## src/rtl/mips_ctrl_pkg.sv

```systemverilog
// Shared encodings for the multicycle control sequencer: FSM states, control-word
// bit positions and the pc_sel / wb_sel selector values.
package mips_ctrl_pkg;

    typedef enum logic [2:0] {
        ST_FETCH    = 3'd0,
        ST_DECODE   = 3'd1,
        ST_EXEC     = 3'd2,
        ST_MUL_WAIT = 3'd3,
        ST_MEM      = 3'd4,
        ST_WB       = 3'd5,
        ST_FAULT    = 3'd6
    } state_e;

    localparam int CW_RS_MSB   = 31;
    localparam int CW_RS_LSB   = 27;
    localparam int CW_RT_MSB   = 26;
    localparam int CW_RT_LSB   = 22;
    localparam int CW_RD_MSB   = 21;
    localparam int CW_RD_LSB   = 17;
    localparam int CW_WR       = 16;
    localparam int CW_IMM      = 15;
    localparam int CW_ALU_MSB  = 14;
    localparam int CW_ALU_LSB  = 13;
    localparam int CW_MUL      = 12;
    localparam int CW_MUX2     = 11;
    localparam int CW_MEMWR    = 10;
    localparam int CW_WB2      = 9;
    localparam int CW_BR       = 8;
    localparam int CW_JMP      = 7;
    localparam int CW_RSVD_MSB = 6;

    localparam logic [1:0] PC_SEL_PC4 = 2'b00;
    localparam logic [1:0] PC_SEL_BR  = 2'b01;
    localparam logic [1:0] PC_SEL_JMP = 2'b10;

    localparam logic WB_SEL_MEM = 1'b0;
    localparam logic WB_SEL_ALU = 1'b1;

    // Only the fields the sequencer acts on after DECODE are kept.
    typedef struct packed {
        logic [4:0] rd;
        logic       wr;
        logic [1:0] alu;
        logic       mul;
        logic       memwr;
        logic       wb2;
        logic       br;
    } ctrl_t;

endpackage

```

## src/rtl/ack_watchdog.sv

```systemverilog
// Counts consecutive cycles a memory request waits without an ack and flags
// expiry in the cycle the count reaches MEM_TIMEOUT-1 while still waiting.
module ack_watchdog #(
    parameter int MEM_TIMEOUT = 16
) (
    input  logic clock,
    input  logic reset,
    input  logic wait_active,
    output logic expired
);

    localparam int CNT_W = $clog2(MEM_TIMEOUT) + 1;

    logic [CNT_W-1:0] count_q;
    logic [CNT_W-1:0] count_d;

    // Any cycle without a pending request (including an ack cycle) clears the
    // count, so each new FETCH or MEM starts from zero.
    always_comb begin
        count_d = '0;
        expired = 1'b0;
        if (wait_active) begin
            count_d = count_q + CNT_W'(1);
            expired = (count_q == CNT_W'(MEM_TIMEOUT - 1));
        end
    end

    always_ff @(posedge clock) begin
        if (reset) begin
            count_q <= '0;
        end else begin
            count_q <= count_d;
        end
    end

endmodule

```

## src/rtl/multicycle_seq.sv

```systemverilog
// Multicycle MIPS-style control sequencer (FETCH/DECODE/EXEC/MUL_WAIT/MEM/WB/FAULT).
// Define MULTICYCLE_SEQ_TIMEOUT_EN to add the ack watchdog and the FAULT state.
module multicycle_seq
    import mips_ctrl_pkg::*;
#(
    parameter int MEM_TIMEOUT = 16
) (
    input  logic        clock,
    input  logic        reset,
    input  logic [31:0] ctrl_word,
    input  logic        imem_ack,
    input  logic        dmem_ack,
    input  logic        mul_done,
    input  logic        br_taken,
    output logic        imem_req,
    output logic        ir_we,
    output logic        pc_we,
    output logic        dmem_req,
    output logic        dmem_we,
    output logic        mul_start,
    output logic        rf_we,
    output logic        fault,
    output logic [1:0]  pc_sel,
    output logic [1:0]  alu_op,
    output logic [4:0]  rf_waddr,
    output logic        wb_sel,
    output logic [2:0]  state
);

    // Handshake: a req stays high until the cycle its ack is seen; an ack is
    // only meaningful while the matching req is high, and completes the
    // transfer in that same cycle (so an ack already high completes at once).

    state_e state_q;
    state_e state_d;
    ctrl_t  ctrl_q;
    ctrl_t  ctrl_d;
    ctrl_t  ctrl_in;
    logic   timeout;
    logic   unused_ctrl_bits;

    assign ctrl_in.rd    = ctrl_word[CW_RD_MSB:CW_RD_LSB];
    assign ctrl_in.wr    = ctrl_word[CW_WR];
    assign ctrl_in.alu   = ctrl_word[CW_ALU_MSB:CW_ALU_LSB];
    assign ctrl_in.mul   = ctrl_word[CW_MUL];
    assign ctrl_in.memwr = ctrl_word[CW_MEMWR];
    assign ctrl_in.wb2   = ctrl_word[CW_WB2];
    assign ctrl_in.br    = ctrl_word[CW_BR];

    assign unused_ctrl_bits = ^{ctrl_word[CW_RS_MSB:CW_RS_LSB], ctrl_word[CW_RT_MSB:CW_RT_LSB],
                                ctrl_word[CW_IMM], ctrl_word[CW_MUX2], ctrl_word[CW_RSVD_MSB:0]};

`ifdef MULTICYCLE_SEQ_TIMEOUT_EN
    logic wait_active;

    assign wait_active = ((state_q == ST_FETCH) && !imem_ack) ||
                         ((state_q == ST_MEM) && !dmem_ack);

    ack_watchdog #(
        .MEM_TIMEOUT (MEM_TIMEOUT)
    ) u_ack_watchdog (
        .clock       (clock),
        .reset       (reset),
        .wait_active (wait_active),
        .expired     (timeout)
    );
`else
    localparam int unused_mem_timeout = MEM_TIMEOUT;

    assign timeout = 1'b0;
`endif

    always_comb begin
        state_d   = state_q;
        ctrl_d    = ctrl_q;
        imem_req  = 1'b0;
        ir_we     = 1'b0;
        pc_we     = 1'b0;
        dmem_req  = 1'b0;
        dmem_we   = 1'b0;
        mul_start = 1'b0;
        rf_we     = 1'b0;
        fault     = 1'b0;
        pc_sel    = PC_SEL_PC4;
        alu_op    = 2'b00;
        rf_waddr  = 5'd0;
        wb_sel    = WB_SEL_MEM;
        state     = state_q;

        case (state_q)
            ST_FETCH: begin
                imem_req = 1'b1;
                if (imem_ack) begin
                    ir_we   = 1'b1;
                    pc_we   = 1'b1;
                    pc_sel  = PC_SEL_PC4;
                    state_d = ST_DECODE;
                end
            end
            ST_DECODE: begin
                // The jump decision uses the live word: this is the latch cycle.
                ctrl_d = ctrl_in;
                if (ctrl_word[CW_JMP]) begin
                    pc_we   = 1'b1;
                    pc_sel  = PC_SEL_JMP;
                    state_d = ST_FETCH;
                end else begin
                    state_d = ST_EXEC;
                end
            end
            ST_EXEC: begin
                alu_op = ctrl_q.alu;
                if (ctrl_q.mul) begin
                    mul_start = 1'b1;
                    state_d   = ST_MUL_WAIT;
                end else if (ctrl_q.br) begin
                    pc_sel  = PC_SEL_BR;
                    pc_we   = br_taken;
                    state_d = ST_FETCH;
                end else if (ctrl_q.memwr || (ctrl_q.wr && !ctrl_q.wb2)) begin
                    state_d = ST_MEM;
                end else if (ctrl_q.wr) begin
                    state_d = ST_WB;
                end else begin
                    state_d = ST_FETCH;
                end
            end
            ST_MUL_WAIT: begin
                if (mul_done) begin
                    state_d = ST_WB;
                end
            end
            ST_MEM: begin
                dmem_req = 1'b1;
                dmem_we  = ctrl_q.memwr;
                if (dmem_ack) begin
                    state_d = ctrl_q.memwr ? ST_FETCH : ST_WB;
                end
            end
            ST_WB: begin
                rf_we    = 1'b1;
                rf_waddr = ctrl_q.rd;
                wb_sel   = ctrl_q.wb2 ? WB_SEL_ALU : WB_SEL_MEM;
                state_d  = ST_FETCH;
            end
            ST_FAULT: begin
`ifdef MULTICYCLE_SEQ_TIMEOUT_EN
                fault = 1'b1;
`endif
                state_d = ST_FAULT;
            end
            default: begin
                state_d = ST_FETCH;
            end
        endcase

        if (timeout) begin
            state_d = ST_FAULT;
        end

        // Reset silences every output combinationally, so a pending write or
        // request never completes in the reset cycle itself.
        if (reset) begin
            imem_req  = 1'b0;
            ir_we     = 1'b0;
            pc_we     = 1'b0;
            dmem_req  = 1'b0;
            dmem_we   = 1'b0;
            mul_start = 1'b0;
            rf_we     = 1'b0;
            fault     = 1'b0;
            pc_sel    = PC_SEL_PC4;
            alu_op    = 2'b00;
            rf_waddr  = 5'd0;
            wb_sel    = WB_SEL_MEM;
            state     = ST_FETCH;
        end
    end

    always_ff @(posedge clock) begin
        if (reset) begin
            state_q <= ST_FETCH;
            ctrl_q  <= '0;
        end else begin
            state_q <= state_d;
            ctrl_q  <= ctrl_d;
        end
    end

endmodule

```

## config.mk

```make
export PLATFORM = ihp-sg13g2
export DESIGN_NAME = multicycle_seq
export DESIGN_NICKNAME = d
export VERILOG_FILES = /design/src/rtl/mips_ctrl_pkg.sv /design/src/rtl/ack_watchdog.sv /design/src/rtl/multicycle_seq.sv
export SDC_FILE = /design/constraint.sdc
export NUM_CORES = 1
export LEC_CHECK = 0
export BUFFER_PORTS_ARGS = -buffer_cell sg13g2_buf_1
export CAP_MARGIN = 25
export CELL_PAD_IN_SITES_DETAIL_PLACEMENT = 1
export CELL_PAD_IN_SITES_GLOBAL_PLACEMENT = 1
export CORE_MARGIN = 22
export CORE_UTILIZATION = 33
export CTS_CLUSTER_DIAMETER = 100
export DETAILED_ROUTE_END_ITERATION = 12
export PLACE_DENSITY = 0.88
export SLEW_MARGIN = 20
export SYNTH_ARGS = -nofsm -noshare
export SYNTH_HDL_FRONTEND = slang
export SYNTH_SLANG_ARGS = --single-unit
```

## constraint.sdc

```tcl
create_clock -name clock -period 1 [get_ports clock]
set_input_delay 0 -clock clock [delete_from_list [all_inputs] [get_ports clock]]
set_output_delay 0 -clock clock [all_outputs]
set_load 0.005 [all_outputs]
```

## ihp-sg13g2_excerpts/config.mk

```make
# Some lines of ihp-sg13g2/config.mk
# The design's config.mk overrides what is set with ?=.
export DONT_USE_CELLS += \
sg13g2_lgcp_1 \
sg13g2_sighold \
sg13g2_slgcp_1 \
sg13g2_dfrbp_2
export IO_PLACER_V ?= Metal2
export IO_PLACER_H ?= Metal3
export CORE_MARGIN ?= 17.5
export PLACE_DENSITY ?= 0.65
export MIN_ROUTING_LAYER    ?= Metal2
export MAX_ROUTING_LAYER    ?= Metal5
```

## ihp-sg13g2_excerpts/tech.lef

```lef
# Some lines of ihp-sg13g2/lef/sg13g2_tech.lef
LAYER Metal2
  TYPE ROUTING ;
  DIRECTION VERTICAL ;
  PITCH 0.48 ;
  WIDTH 0.20 ;
END Metal2
LAYER Metal3
  TYPE ROUTING ;
  DIRECTION HORIZONTAL ;
  PITCH 0.42 ;
  WIDTH 0.20 ;
END Metal3
LAYER Metal4
  TYPE ROUTING ;
  DIRECTION VERTICAL ;
  PITCH 0.48 ;
  WIDTH 0.20 ;
END Metal4
LAYER Metal5
  TYPE ROUTING ;
  DIRECTION HORIZONTAL ;
  PITCH 0.42 ;
  WIDTH 0.20 ;
END Metal5
# Some lines of ihp-sg13g2/lef/sg13g2_stdcell.lef
SITE CoreSite
  CLASS CORE ;
  SIZE 0.48 BY 3.78 ;
END CoreSite
```

## ihp-sg13g2_excerpts/setRC.tcl

```tcl
# Some lines of ihp-sg13g2/setRC.tcl
# kohm/um and pF/um, for estimates until the routed wires are extracted.
set_layer_rc -layer Metal2 -resistance 2.53519E-03 -capacitance 1.69121E-04
set_layer_rc -layer Metal3 -resistance 1.54329E-03 -capacitance 1.82832E-04
set_layer_rc -layer Metal4 -resistance 6.31424E-04 -capacitance 1.66454E-04
set_layer_rc -layer Metal5 -resistance 6.84051E-04 -capacitance 8.57431E-05
set_wire_rc -signal -resistance 2.07259E-03 -capacitance 1.73072E-04
set_wire_rc -clock -resistance 2.48603E-03 -capacitance 1.44812E-04
```

## ihp-sg13g2_excerpts/cells.lib

```liberty
/* An excerpt, not the whole library; the values are those that the flow read. It holds, for a
   selection of cell families, the type with the most total area after synthesis of run 1. It also
   covers part of the worst setup path after layout of run 1. Some of that path's arcs have their
   delay table, in full. Of an arc's conditions, only those that set its delay on the path are kept.
   The other tables are samples, cut to their first index points. Other cells, attributes and tables
   are omitted. */
/* ihp-sg13g2/lib/sg13g2_stdcell_typ_1p20V_25C.lib */
library (sg13g2_stdcell_typ_1p20V_25C) {
  delay_model : table_lookup;
  capacitive_load_unit (1,pf);
  leakage_power_unit : "1pW";
  time_unit : "1ns";
  voltage_unit : "1V";
  nom_temperature : 25;
  nom_voltage : 1.2;
  operating_conditions (sg13g2_stdcell_typ_1p20V_25C) {
    process : 1;
    temperature : 25;
    voltage : 1.2;
  }
  lu_table_template (TIMING_DELAY_7x7ds1) {
    variable_1 : input_net_transition;
    variable_2 : total_output_net_capacitance;
  }
  power_lut_template (passive_POWER_7x1ds1) {
    variable_1 : input_transition_time;
  }
  cell (sg13g2_a21o_1) {
    area : 12.7008;
    pin (X) {
      direction : "output";
      function : "((A1*A2)+B1)";
      timing () {
        related_pin : "B1";
        timing_sense : positive_unate;
        timing_type : combinational;
        when : "(A1 * !A2)";
        cell_rise (TIMING_DELAY_7x7ds1) {
          index_1 ("0.0186, 0.0966, 0.174, 0.3294, 0.6408, 1.263, 2.5074");
          index_2 ("0.001, 0.0234, 0.039, 0.0648, 0.108, 0.18, 0.3");
          values ( \
            "0.0528939, 0.119182, 0.162454, 0.234033, 0.353477, 0.552233, 0.883901", \
            "0.0869486, 0.154797, 0.198204, 0.269648, 0.389098, 0.588219, 0.919637", \
            "0.1082, 0.178382, 0.221807, 0.293328, 0.412742, 0.611809, 0.94361", \
            "0.137853, 0.21279, 0.256154, 0.327663, 0.447181, 0.64617, 0.977618", \
            "0.178423, 0.263195, 0.306937, 0.377996, 0.497731, 0.696729, 1.02797", \
            "0.22932, 0.331993, 0.376173, 0.446838, 0.56613, 0.765371, 1.09687", \
            "0.294517, 0.42102, 0.470715, 0.5439, 0.663556, 0.86313, 1.19448" \
          );
        }
      }
    }
    pin (A1) {
      direction : "input";
      capacitance : 0.00271758;
    }
    pin (A2) {
      direction : "input";
      capacitance : 0.00280734;
    }
    pin (B1) {
      direction : "input";
      capacitance : 0.00263163;
    }
  }
  cell (sg13g2_a21oi_1) {
    area : 9.072;
    cell_leakage_power : 114.477;
    pin (Y) {
      direction : "output";
      function : "!((A1*A2)+B1)";
    }
    pin (A1) {
      direction : "input";
      capacitance : 0.00301392;
    }
    pin (A2) {
      direction : "input";
      capacitance : 0.00304949;
    }
    pin (B1) {
      direction : "input";
      capacitance : 0.00287829;
    }
  }
  cell (sg13g2_and2_1) {
    area : 9.072;
    cell_leakage_power : 137.61;
    pin (X) {
      direction : "output";
      function : "(A*B)";
    }
    pin (A) {
      direction : "input";
      capacitance : 0.00254256;
    }
    pin (B) {
      direction : "input";
      capacitance : 0.00253612;
    }
  }
  cell (sg13g2_buf_2) {
    area : 9.072;
    pin (X) {
      direction : "output";
      function : "A";
      timing () {
        related_pin : "A";
        timing_sense : positive_unate;
        timing_type : combinational;
        cell_rise (TIMING_DELAY_7x7ds1) {
          index_1 ("0.0186, 0.0966, 0.174, 0.3294, 0.6408, 1.263, 2.5074");
          index_2 ("0.001, 0.0468, 0.078, 0.1296, 0.216, 0.36, 0.6");
          values ( \
            "0.0560683, 0.126202, 0.169967, 0.241918, 0.362315, 0.562233, 0.895548", \
            "0.0935084, 0.164723, 0.20844, 0.280341, 0.400506, 0.601202, 0.934418", \
            "0.117733, 0.190429, 0.234213, 0.306203, 0.42641, 0.626761, 0.960431", \
            "0.152792, 0.229717, 0.272788, 0.344359, 0.46425, 0.664215, 0.997503", \
            "0.200937, 0.287749, 0.330368, 0.401223, 0.520785, 0.719891, 1.05289", \
            "0.26609, 0.368462, 0.411913, 0.48229, 0.601108, 0.800279, 1.13212", \
            "0.354724, 0.48041, 0.528316, 0.600564, 0.719995, 0.917843, 1.24889" \
          );
        }
      }
    }
    pin (A) {
      direction : "input";
      capacitance : 0.00261926;
    }
  }
  cell (sg13g2_dfrbpq_1) {
    area : 48.9888;
    cell_leakage_power : 510.516;
    pin (Q) {
      direction : "output";
      function : "IQ";
    }
    pin (CLK) {
      direction : "input";
      capacitance : 0.00276968;
      internal_power () {
        rise_power (passive_POWER_7x1ds1) {
          index_1 ("0.0186, 0.0966, 0.174");
          values ( \
            "0.0110468, 0.0106605, 0.0106869" \
          );
        }
      }
    }
    pin (D) {
      direction : "input";
      capacitance : 0.00141962;
    }
    pin (RESET_B) {
      direction : "input";
      capacitance : 0.00508666;
    }
    ff (IQ,IQN) {
      clear : "RESET_B'";
      clocked_on : "CLK";
      next_state : "D";
    }
  }
  cell (sg13g2_nand2_1) {
    area : 7.2576;
    cell_leakage_power : 81.2456;
    pin (Y) {
      direction : "output";
      function : "!(A*B)";
    }
    pin (A) {
      direction : "input";
      capacitance : 0.00288593;
    }
    pin (B) {
      direction : "input";
      capacitance : 0.00297812;
    }
  }
  cell (sg13g2_nor4_2) {
    area : 21.7728;
    pin (Y) {
      direction : "output";
      function : "!(A+B+C+D)";
      timing () {
        related_pin : "B";
        timing_sense : negative_unate;
        timing_type : combinational;
        cell_rise (TIMING_DELAY_7x7ds1) {
          index_1 ("0.0186, 0.0966, 0.174, 0.3294, 0.6408, 1.263, 2.5074");
          index_2 ("0.001, 0.0468, 0.078, 0.1296, 0.216, 0.36, 0.6");
          values ( \
            "0.106402, 0.381209, 0.565723, 0.870422, 1.38039, 2.23012, 3.64633", \
            "0.131772, 0.407908, 0.592791, 0.898184, 1.40872, 2.25888, 3.6756", \
            "0.148284, 0.429142, 0.614416, 0.91995, 1.43094, 2.28123, 3.69725", \
            "0.171035, 0.469407, 0.655678, 0.961455, 1.47611, 2.32276, 3.73989", \
            "0.198486, 0.541047, 0.735455, 1.04524, 1.55715, 2.40812, 3.82583", \
            "0.229612, 0.652975, 0.869757, 1.19948, 1.724, 2.5772, 3.99471", \
            "0.283305, 0.82364, 1.08197, 1.45514, 2.02385, 2.90841, 4.33699" \
          );
        }
      }
    }
    pin (A) {
      direction : "input";
      capacitance : 0.00575888;
    }
    pin (B) {
      direction : "input";
      capacitance : 0.00571716;
    }
    pin (C) {
      direction : "input";
      capacitance : 0.00567206;
    }
    pin (D) {
      direction : "input";
      capacitance : 0.00553397;
    }
  }
}
```

# == After elaboration in Yosys (flattened, before gate mapping) ==
# Cells that the tools add are included.
# totals
reg_bits,15
latchBits,0
ram_bits,0
mem_bits_ro,0
inputBits,38
out_inout_bits,21
word_cells,64
mem_count,0
# op_classes
add_sub_neg,0
n_mul,0
div,0
order_cmp,0
eq_ne,9
shift,0
mux,42
bitwise,0
n_reduce_logical,5
# op_table
cell,n
$mux 3,9
$mux 1,23
$pmux 3 s6,1
$mux 2,5
$mux 5,2
$eq 3x3->1 const B,3
$eq 3x2->1 const B,2
$ne 2x2->1 const B,3
$pmux 2 s2,1
$eq 3x1->1 const B,1
$logic_not 3->1,1
$pmux 1 s3,1
$reduce_and 3->1,1
$logic_and 1x1->1,1
$logic_not 1->1,1
$logic_or 1x1->1,1

# == Longest topological paths before layout ==
# Gate-level depths: netlist of run 1.
# depth
word_depth,7
depth_mapped,6
ltp_nobuf,4

# == Worst setup path before layout of run 1 ==
# No wires, ideal clock.
# synth_timing
kind,register -> register
from,register state_q[2]
to,register state_q[0]
setup_ns,0.124
t_arrival_ns,0.695
required_time_ns,0.876
slack_ns,0.181
stages_incl_launch_ff,5
path_buffers,1
synth_period_minus_slack_ns,0.819
path_cell_list,dfrbpq_1 > buf_16 > nor4_1 > nand4_1 > a21oi_1
# synth_between
elab_chain_len,3
word_cells_on_any_way,11
cone_classes,eq/ne (8); mux (1); reduce/logical (2)
# synth_rtl
item,line_no,source
"start, declared",multicycle_seq.sv:34,state_e state_q;
"start signal, assigned",multicycle_seq.sv:185,state_q <= state_d;
"$eq 3x2->1, or another cell as far along",multicycle_seq.sv:90,case (state_q)
$ne 2x2->1 (no source line),-,
$reduce_and 3->1 (no source line),-,
# Several ways; a longest one is shown, not always the timed one.
# A chain may end at the register's enable or synchronous reset.

# == Worst setup path after layout of run 1 ==
# layout_timing
from,register state_q[1]
to,output port pc_we
# layout_between
elab_chain_len,3
word_cells_on_any_way,5
cone_classes,eq/ne (2); mux (2); reduce/logical (1)
# layout_rtl
item,line_no,source
"$eq 3x2->1, or another cell as far along",multicycle_seq.sv:90,
$pmux 1 s3 (*),multicycle_seq.sv:90,
$mux 1 (*),multicycle_seq.sv:163,if (reset) begin
"end, declared",multicycle_seq.sv:17,"output logic pc_we,"
# Mark *: on every way between the ends. The rest lies on a longest branch, timed or not.

# == The excerpt's cells in the synthesized netlist of run 1 ==
# synth_cells_by_type
cell,n,total_area_um2
dfrbpq_1,15,734.8
nand2_1,26,188.7
a21oi_1,18,163.3
and2_1,13,117.9
nor4_2,2,43.5
buf_2,3,27.2
a21o_1,2,25.4
types not in the excerpt (19),45,448.1
total,124,1749.0

# == Worst setup path after layout of run 1, arc by arc ==
# With extracted wires. A load is pins plus wire; the timer also models wire resistance, so a delay can differ from the table's value at that load.
# layout_path_start
kind,register -> output
launch_clk_at_ns,0.1849
# layout_arcs
cell,arc,edges,wire_delay_in_ns,input_slew_ns,fanout,load_pF,arc_delay_ns
dfrbpq_2,CLK->Q,rise->fall,0.0000,0.0393,4,0.0298,0.2158
buf_8,A->X,fall->fall,0.0003,0.0582,3,0.0163,0.0873
nor4_2,B->Y,fall->rise,0.0001,0.0229,2,0.0069,0.1431
and2_1,B->X,rise->rise,0.0000,0.1280,2,0.0100,0.1384
a21o_1,B1->X,rise->rise,0.0002,0.0536,1,0.0042,0.0778
a21o_1,B1->X,rise->rise,0.0000,0.0333,1,0.0033,0.0660
buf_2,A->X,rise->rise,0.0000,0.0292,1,0.0089,0.0732
# layout_capture
t_arrival_ns,0.9874
required_time_ns,1.0000
slack_ns,0.0126

==> results of run 1 <==
-- metal layers --
| metal | GRT usage | routed length, um |
|---|---|---|
| Metal2 | 0.129 | 2730 |
| Metal3 | 0.0687 | 1850 |
| Metal4 | 0 | 12 |
| Metal5 | 0 | 0 |
-- timing repair --
action / CTS / global route
hold endpoints to repair: 11 / 0
hold buffers: 11 / 0
pin swaps: 8 / 5
setup endpoints to repair: 9 / 24
setup buffers: 15 / 2
resized for setup: 13 / 8
-- report_power, final --
| group | switching, uW | internal (uW) | total [uW] |
|---|---|---|---|
| registers | 96.4 | 1060 | 1160 |
| logic | 494 | 468 | 962 |
| clock network | 143 | 186 | 329 |
-- worst paths after layout --
path                                    from         end  slack, ns  depth (start not counted)
worst max-delay path              state_q[1]       pc_we       0.01                          6
worst min-delay path            ctrl_word[9]   ctrl_q[1]      0.004                          3
worst max register to register    state_q[1]  state_q[1]       0.04                          6
worst min register to register     ctrl_q[5]   ctrl_q[5]       0.30                          2
-- layout make-up --
| cell class | count | area share |
|---|---|---|
| flip-flops and latches | 15 | 0.291 |
| inverters | 8 | 0.0178 |
| repair buffers | 78 | 0.280 |
| multi-input cells | 90 | 0.335 |
| clock inverters | 1 | 0.00214 |
| tie cells | 16 | 0.0456 |
| clock buffers | 5 | 0.0285 |
-- placed cells by master (no fill, tap or decap), types with 2 or more instances in the layout --
cell type,netlist,final
tiehi,1,15
a21o_1,2,2
buf_4,2,5
nor3_2,1,3
buf_2,3,17
nor4_1,2,2
a221oi_1,2,2
dlygate4sd3_1,0,11
inv_1,7,8
dfrbpq_1,15,12
nor4_2,2,2
o21ai_1,4,4
nor2_1,5,5
dfrbpq_2,0,3
nor2b_1,6,6
nand2_1,26,26
a21oi_1,18,18
and2_1,13,12
buf_1,3,49
-- cell families (layout without fill, tap and decap cells) --
kind of cell / after synthesis / in the layout
AND/OR/NAND/NOR: 62 / 62
AO/OA/AOI/OAI: 27 / 27
buffers and inverters: 17 / 92
flip-flops: 15 / 15
other: 2 / 16
multiplexers: 1 / 1
-- sequential cells by signal, summed over array words and instances, names as in the netlist --
register,cells
state_q,3
ctrl_q,12
-- worst max-delay path: stages (launching register included) --
cell and delay (ns):
dfrbpq_2 0.22, buf_8 0.09, nor4_2 0.14, and2_1 0.14
a21o_1 0.08, a21o_1 0.07, buf_2 0.07
-- cell usage after synthesis, drive strengths merged --
| library cell | number | area share |
|---|---|---|
| a21o | 2 | 0.015 |
| a21oi | 18 | 0.093 |
| a221oi | 2 | 0.017 |
| a22oi | 1 | 0.0062 |
| and2 | 13 | 0.067 |
| and3 | 1 | 0.0073 |
| buf | 9 | 0.071 |
| dfrbpq | 15 | 0.42 |
| inv | 8 | 0.026 |
| mux2 | 1 | 0.010 |
| nand2 | 26 | 0.11 |
| nand2b | 2 | 0.010 |
| nand4 | 1 | 0.0062 |
| nor2 | 5 | 0.021 |
| nor2b | 6 | 0.031 |
| nor3 | 4 | 0.025 |
| nor4 | 4 | 0.037 |
| o21ai | 4 | 0.021 |
| tiehi | 1 | 0.0041 |
| tielo | 1 | 0.0041 |
-- through the flow --
step,area [um^2],total power [uW]
after floorplan,1850,1770
after global placement,2110,1910
after detailed placement,2110,1930
after CTS,2520,2420
after global routing,2550,2610
final,2550,2450
==> results.cfg, run 1 <==
[critical_path]
crit_required_ns = 1.00
criticalPathCategory = register to primary output
startpoint_type = register
critPathCaptureType = primary output
worstPathArrival_ns = 0.99
crit_fanout = 4

[synthesis]
ys_seq_area_frac = 0.420
synth_compound_area_frac = 0.151
synth_xor_area_frac = 0
syn-cell-area_um2 = 1750
ys_seq_elements = 15
synth_comb_area_leader = simple AND/OR/NAND/NOR gates
yosys.area_share.simple = 0.313
yosysUniqueCellTypes = 26
ys_warn_count = 1
muxShareOfSynthArea = 0.0104
syn_inst = 124
synth.avg_cell_area_um2 = 14.1

[sta]
fin_ws_ns = 0.0126
drv_fanout = 0
rsz0062_at_grt = true
max-slew-margin-rel = 0.909
fin_tns_setup_ns = 0
post-route-min-period_ns = 0.987
final_max_slew_viol_count = 0
hold_violations = 0
tightestPinTransition_ns = 0.227
period_share = 0.987
fin_hold_ws_ns = 0.00389
finalSetupViolations = 0
fin_worst_skew_ns = 0.00636
clock.fmax_mhz = 1010

[placement]
dp.cells = 181
numPortBuffers = 38
hpwl_um = 3360
dp_worst_setup_slack_ns = 0.0275
globalplace.congestion = 0.514

[cells_and_area]
n_antenna_cell = 0
multi_input_area_um2 = 853
drive_gt1_frac = 0.160
seq_area_um2 = 740
final_nets = 252
finalCoreUtilization = 0.489
fin_cells = 213
nFillCells = 400
syn_to_final_growth_pct = 45.5

[flow_run]
drv_cap = 0

[clock_tree]
clk_latency_ns = 0.18
clkSinkCount = 15
cts_root_buf = buf_4
cts_max_level = 2
cts.path.max_buffers = 2
clk_pin_slew_ns = 0.04
cts_tree = built
cts_buffers = 5

[die]
tap_cells = 0
die_w_um = 117
rows = 19
start_util = 0.336
die_y_um = 117
core_area_um2 = 5210
dieArea_um2 = 13600
io_pins = 59

[min_path]
hold_class = input pin to register

[route]
routed_wirelength_um = 4590
via_count = 1008
drtAntennaViolNets = 0
drc = 0
via_per_inst = 4.73
drt_first_pass_iters = 4
drt_iter0_markers = 15
wl_per_cell_um = 21.5

[pwr]
p_per_area_nw_per_um2 = 961
peakVddDrop_uv = 12500
leakage_uw = 0.157

[run_status]
outcome = finished clean

[global_route]
grt_overflow = 0
grt_max_degree = 9
antenna_found_initial = 0
grt_pass1_wl_um = 7080
grt_usage = 0.0474
grt_pass1_vias = 1096
No activity file was read; power rests on OpenSTA's default activity.
==> run 2, diff against run 1 <==
==> constraint.sdc (replaced) <==
create_clock -name clock -period 1 [get_ports clock]
set_input_delay 0.05 -clock clock [delete_from_list [all_inputs] [get_ports clock]]
set_output_delay 0.05 -clock clock [all_outputs]
set_load 0.005 [all_outputs]
==> run 2 against run 1 <==
Net effect: the run now ends with setup timing unresolved; wire length down 8.0%; sequential share of layout area up 2.6 points; register-to-register slack worse by 0.02 ns; total power down 1.9%; largest cell class unchanged.
==> results.cfg, run 2 (synthesis results as in run 1) <==
[clock_tree]
cts.path.max_buffers = 2
cts_buffers = 5
clk_latency_ns = 0.19
cts_tree = built
clk_pin_slew_ns = 0.04
clkSinkCount = 15
cts_root_buf = buf_4
cts_max_level = 2

[run_status]
violations = setup timing
outcome = finished with violations

[die]
tap_cells = 0
start_util = 0.336
die_y_um = 117
core_area_um2 = 5210
die_w_um = 117
dieArea_um2 = 13600
rows = 19
io_pins = 59

[cells_and_area]
fin_cells = 194
regMostFlops = ctrl_q
multi_input_area_um2 = 853
n_antenna_cell = 0
drive_gt1_frac = 0.170
syn_to_final_growth_pct = 33.5
reg.largest.list = ctrl_q (12), state_q (3)
nFillCells = 419
seq_area_um2 = 740
largest_reg_flops = 12
final_cell_mix = 42 x buf_1, 26 x nand2_1, 18 x a21oi_1
final_nets = 233
final_common_cell = buf_1
postLayoutCellArea_um2 = 2340

[route]
drc = 0
routed_wirelength_um = 4220
via_count = 953
via_per_inst = 4.91
drt_first_pass_iters = 4
wl_per_cell_um = 21.7
drtAntennaViolNets = 0
drt_iter0_markers = 32

[global_route]
grt_max_degree = 9
grt_overflow = 0
grt_pass1_wl_um = 6670
grt_usage = 0.0452
antenna_found_initial = 0
grt_pass1_vias = 1059

[sta]
max-slew-margin-rel = 0.909
fin_ws_ns = -0.0247
fin_worst_skew_ns = 0.00188
tightestPinTransition_ns = 0.229
period_share = 1.02
hold_violations = 0
rsz0062_at_grt = true
clock.fmax_mhz = 976
post-route-min-period_ns = 1.02
fin_tns_setup_ns = -0.0247
finalSetupViolations = 1
drv_fanout = 0
final_max_slew_viol_count = 0

[flow_run]
drv_cap = 0

[critical_path]
crit_chain = buf_8, nor4_2, and2_1, a21o_1, a21o_1, buf_2
reg2regPathDepth = 6
startpoint_type = register
criticalPathCategory = register to primary output
crit_top_cell = a21o_1
worstPathArrival_ns = 0.97
crit_path_max_incr_delay_ns = 0.22
crit_required_ns = 0.95
crit_fanout = 7
slowest_stage = dfrbpq_2
critPathCaptureType = primary output

[placement]
numPortBuffers = 38
globalplace.congestion = 0.515
hpwl_um = 3370
dp.cells = 178
dpl-instance-area_um2 = 2090

[pwr]
peakVddDrop_uv = 9860
p_per_area_nw_per_um2 = 1030
leakage_uw = 0.165

[min_path]
min_delay_path_depth = 3
hold_class = input pin to register
-- run 2: cell types whose count changed in the layout (fill, tap and decap cells not counted) --
cell,delta
buf_1,-7
nor2b_1,-1
nor4_1,-1
nor2b_2,+1
buf_2,-3
nor3_2,-2
nor3_1,+2
buf_8,+2
dlygate4sd3_1,-11
nor4_2,+1
-- run 2: through the flow --
step / hold slack (ns) / util / power, uW / worst slack (ns)
global route: 0.0134 / 0.449 / 2570 / -0.103
CTS: 0.0209 / 0.441 / 2370 / -0.0261
finish: 0.0279 / 0.449 / 2400 / -0.0247
global placement: 0.220 / 0.402 / 1890 / 0.0414
floorplan: 0.125 / - / 1770 / 0.181
detailed placement: 0.221 / 0.402 / 1910 / -0.00166
-- run 2: layer usage --
metal	vias up	wire [um]	global-route usage
Metal1	546	-	-
Metal2	403	2380	0.116
Metal3	4	1840	0.0708
Metal4	0	4	0
Metal5	-	0	0
-- run 2: cell type report --
cell class	instances	area share
Inverter	8	0.0194
Clock inverter	1	0.00233
Clock buffer	5	0.0311
Tie cell	16	0.0497
Timing Repair Buffer	59	0.215
Sequential cell	15	0.317
Multi-Input combinational cell	90	0.365
-- run 2: critical path, delay by kind of cell (launching register included) --
kind / cells / cell delay [ns]
AO/OA/AOI/OAI: 2 / 0.15
buffers and inverters: 2 / 0.16
flip-flops: 1 / 0.22
AND/OR/NAND/NOR: 2 / 0.26
-- run 2: worst paths after layout --
kind                 start          to  slack, ns
max             state_q[1]       pc_we      -0.02
min          ctrl_word[16]   ctrl_q[6]       0.03
max reg2reg     state_q[1]  state_q[1]       0.02
min reg2reg      ctrl_q[5]   ctrl_q[5]       0.30
-- run 2: timing repair --
action,CTS,global route
endpoints found under the setup margin,16,16
hold buffers,0,0
setup buffers,9,2
pin swaps,4,7
gates cloned,0,0
gates resized for setup,11,11
-- run 2: power breakdown --
group	internal (uW)	switching, uW
clock	186	149
combinational	442	452
sequential	1060	112
total	1690	713
==> run 3, diff against run 2 <==
Settings changed: CORE_UTILIZATION 33 to 30, PLACE_DENSITY 0.88 to 0.84.
Clock period 1 ns to 0.87 ns, I/O delays scaled along.
==> run 3 against run 2 <==
Net effect: the run still ends with setup timing unresolved; combinational power rose by 64%; wire length rose by 27%; sequential power rose by 16%; critical path depth did not move; setup slack got worse by 0.16 ns; clock power rose by 12%; sequential share of layout area fell by 3.2 points; non-clock buffer count rose by 19; clock skew rose by 0.0021 ns; final cell count rose by 9.8%; die area rose by 6.2%; critical endpoint unchanged.
==> results.cfg, run 3 (synthesis results as in run 1) <==
[cells_and_area]
reg.largest.list = ctrl_q (12), state_q (3)
final_cell_mix = 50 x buf_1, 24 x nand2_1, 21 x buf_2
multi_input_area_um2 = 891
final_nets = 252
seq_area_um2 = 740
regMostFlops = ctrl_q
fin_cells = 213
n_antenna_cell = 0
final_common_cell = buf_1
largest_reg_flops = 12
drive_gt1_frac = 0.244
postLayoutCellArea_um2 = 2590
nFillCells = 443
syn_to_final_growth_pct = 48.2

[critical_path]
reg2regPathDepth = 7
crit_fanout = 8
crit_required_ns = 0.83
critPathCaptureType = primary output
worstPathArrival_ns = 1.01
criticalPathCategory = register to primary output
startpoint_type = register

[min_path]
min_delay_path_depth = 3
hold_class = input pin to register

[route]
routed_wirelength_um = 5360
via_count = 1074
drt_first_pass_iters = 4
wl_per_cell_um = 25.2
drtAntennaViolNets = 0
drt_iter0_markers = 48
via_per_inst = 5.04
drc = 0

[clock_tree]
clk_latency_ns = 0.18
cts_root_buf = buf_4
cts_buffers = 5
hold_buffers = 0
cts.path.max_buffers = 2
cts_tree = built
cts_max_level = 2
clk_pin_slew_ns = 0.04
clkSinkCount = 15

[sta]
fin_ws_ns = -0.188
finalSetupViolations = 32
tightestPinTransition_ns = 0.184
fin_tns_setup_ns = -3.41
drv_fanout = 0
rsz0062_at_grt = true
max-slew-margin-rel = 0.927
hold_violations = 0
clock.fmax_mhz = 945
period_share = 1.22
final_max_slew_viol_count = 0
post-route-min-period_ns = 1.06
fin_worst_skew_ns = 0.00398

[global_route]
grt_max_degree = 9
grt_overflow = 0
grt_pass1_wl_um = 7360
grt_pass1_vias = 1125
antenna_found_initial = 0
grt_usage = 0.0480

[placement]
dp_worst_setup_slack_ns = -0.0789
globalplace.congestion = 0.547
dpl-instance-area_um2 = 2240
dp.cells = 193
numPortBuffers = 38
hpwl_um = 3790

[die]
dieArea_um2 = 14500
io_pins = 59
start_util = 0.305
tap_cells = 0
die_y_um = 120
core_area_um2 = 5730
die_w_um = 120
rows = 20

[run_status]
outcome = finished with violations
violations = setup timing

[pwr]
peakVddDrop_uv = 10400
leakage_uw = 0.186
p_per_area_nw_per_um2 = 1240

[flow_run]
drv_cap = 0
run 3: cell count changes in the layout (fill, tap and decap cells not counted), sizes merged:
cell | before | now
buf | 64 | 83
run 3: what timing repair did:
action	CTS	global route
setup buffers	8	7
setup endpoints to repair	33	33
pin swaps	12	11
gates resized for setup	20	24
run 3: final timing paths:
path                  from    endpoint  slack [ns]
min          ctrl_word[12]   ctrl_q[3]        0.02
max reg2reg     state_q[2]  ctrl_q[10]       -0.12
min reg2reg      ctrl_q[4]   ctrl_q[4]        0.30
max             state_q[2]       pc_we       -0.19
run 3: final cells by class:
cell class,count,area share
flip-flops and latches,15,0.286
multi-input cells,90,0.344
inverters,8,0.0189
clock buffers,5,0.0280
tie cells,16,0.0448
clock inverters,1,0.00210
repair buffers,78,0.277
run 3: worst max-delay path: stages, from the launching register on:
cell and delay, ns:
dfrbpq_2 0.24, buf_2 0.11, nor2_2 0.08, and2_2 0.14, a21o_1 0.12, a21o_1 0.07, buf_2 0.07
run 3: per-stage QoR:
step,power [uW],hold slack [ns],util
final,3210,0.0230,0.452
after global routing,3400,0.0232,0.452
after CTS,2890,0.0192,0.424
after detailed placement,2370,0.215,0.390
after global placement,2330,0.210,0.390
after floorplan,2030,0.112,-
run 3: layer usage:
layer	vias up	share of wire	wire, um	global-route usage
Metal4	0	0.023	125	0
Metal1	585	-	-	-
Metal5	-	0	0	0
Metal3	14	0.40	2130	0.0721
Metal2	475	0.58	3110	0.127
run 3: power breakdown:
| part | switching, uW | internal, uW |
|---|---|---|
| Clock | 163 | 214 |
| Sequential | 141 | 1220 |
| Combinational | 694 | 780 |
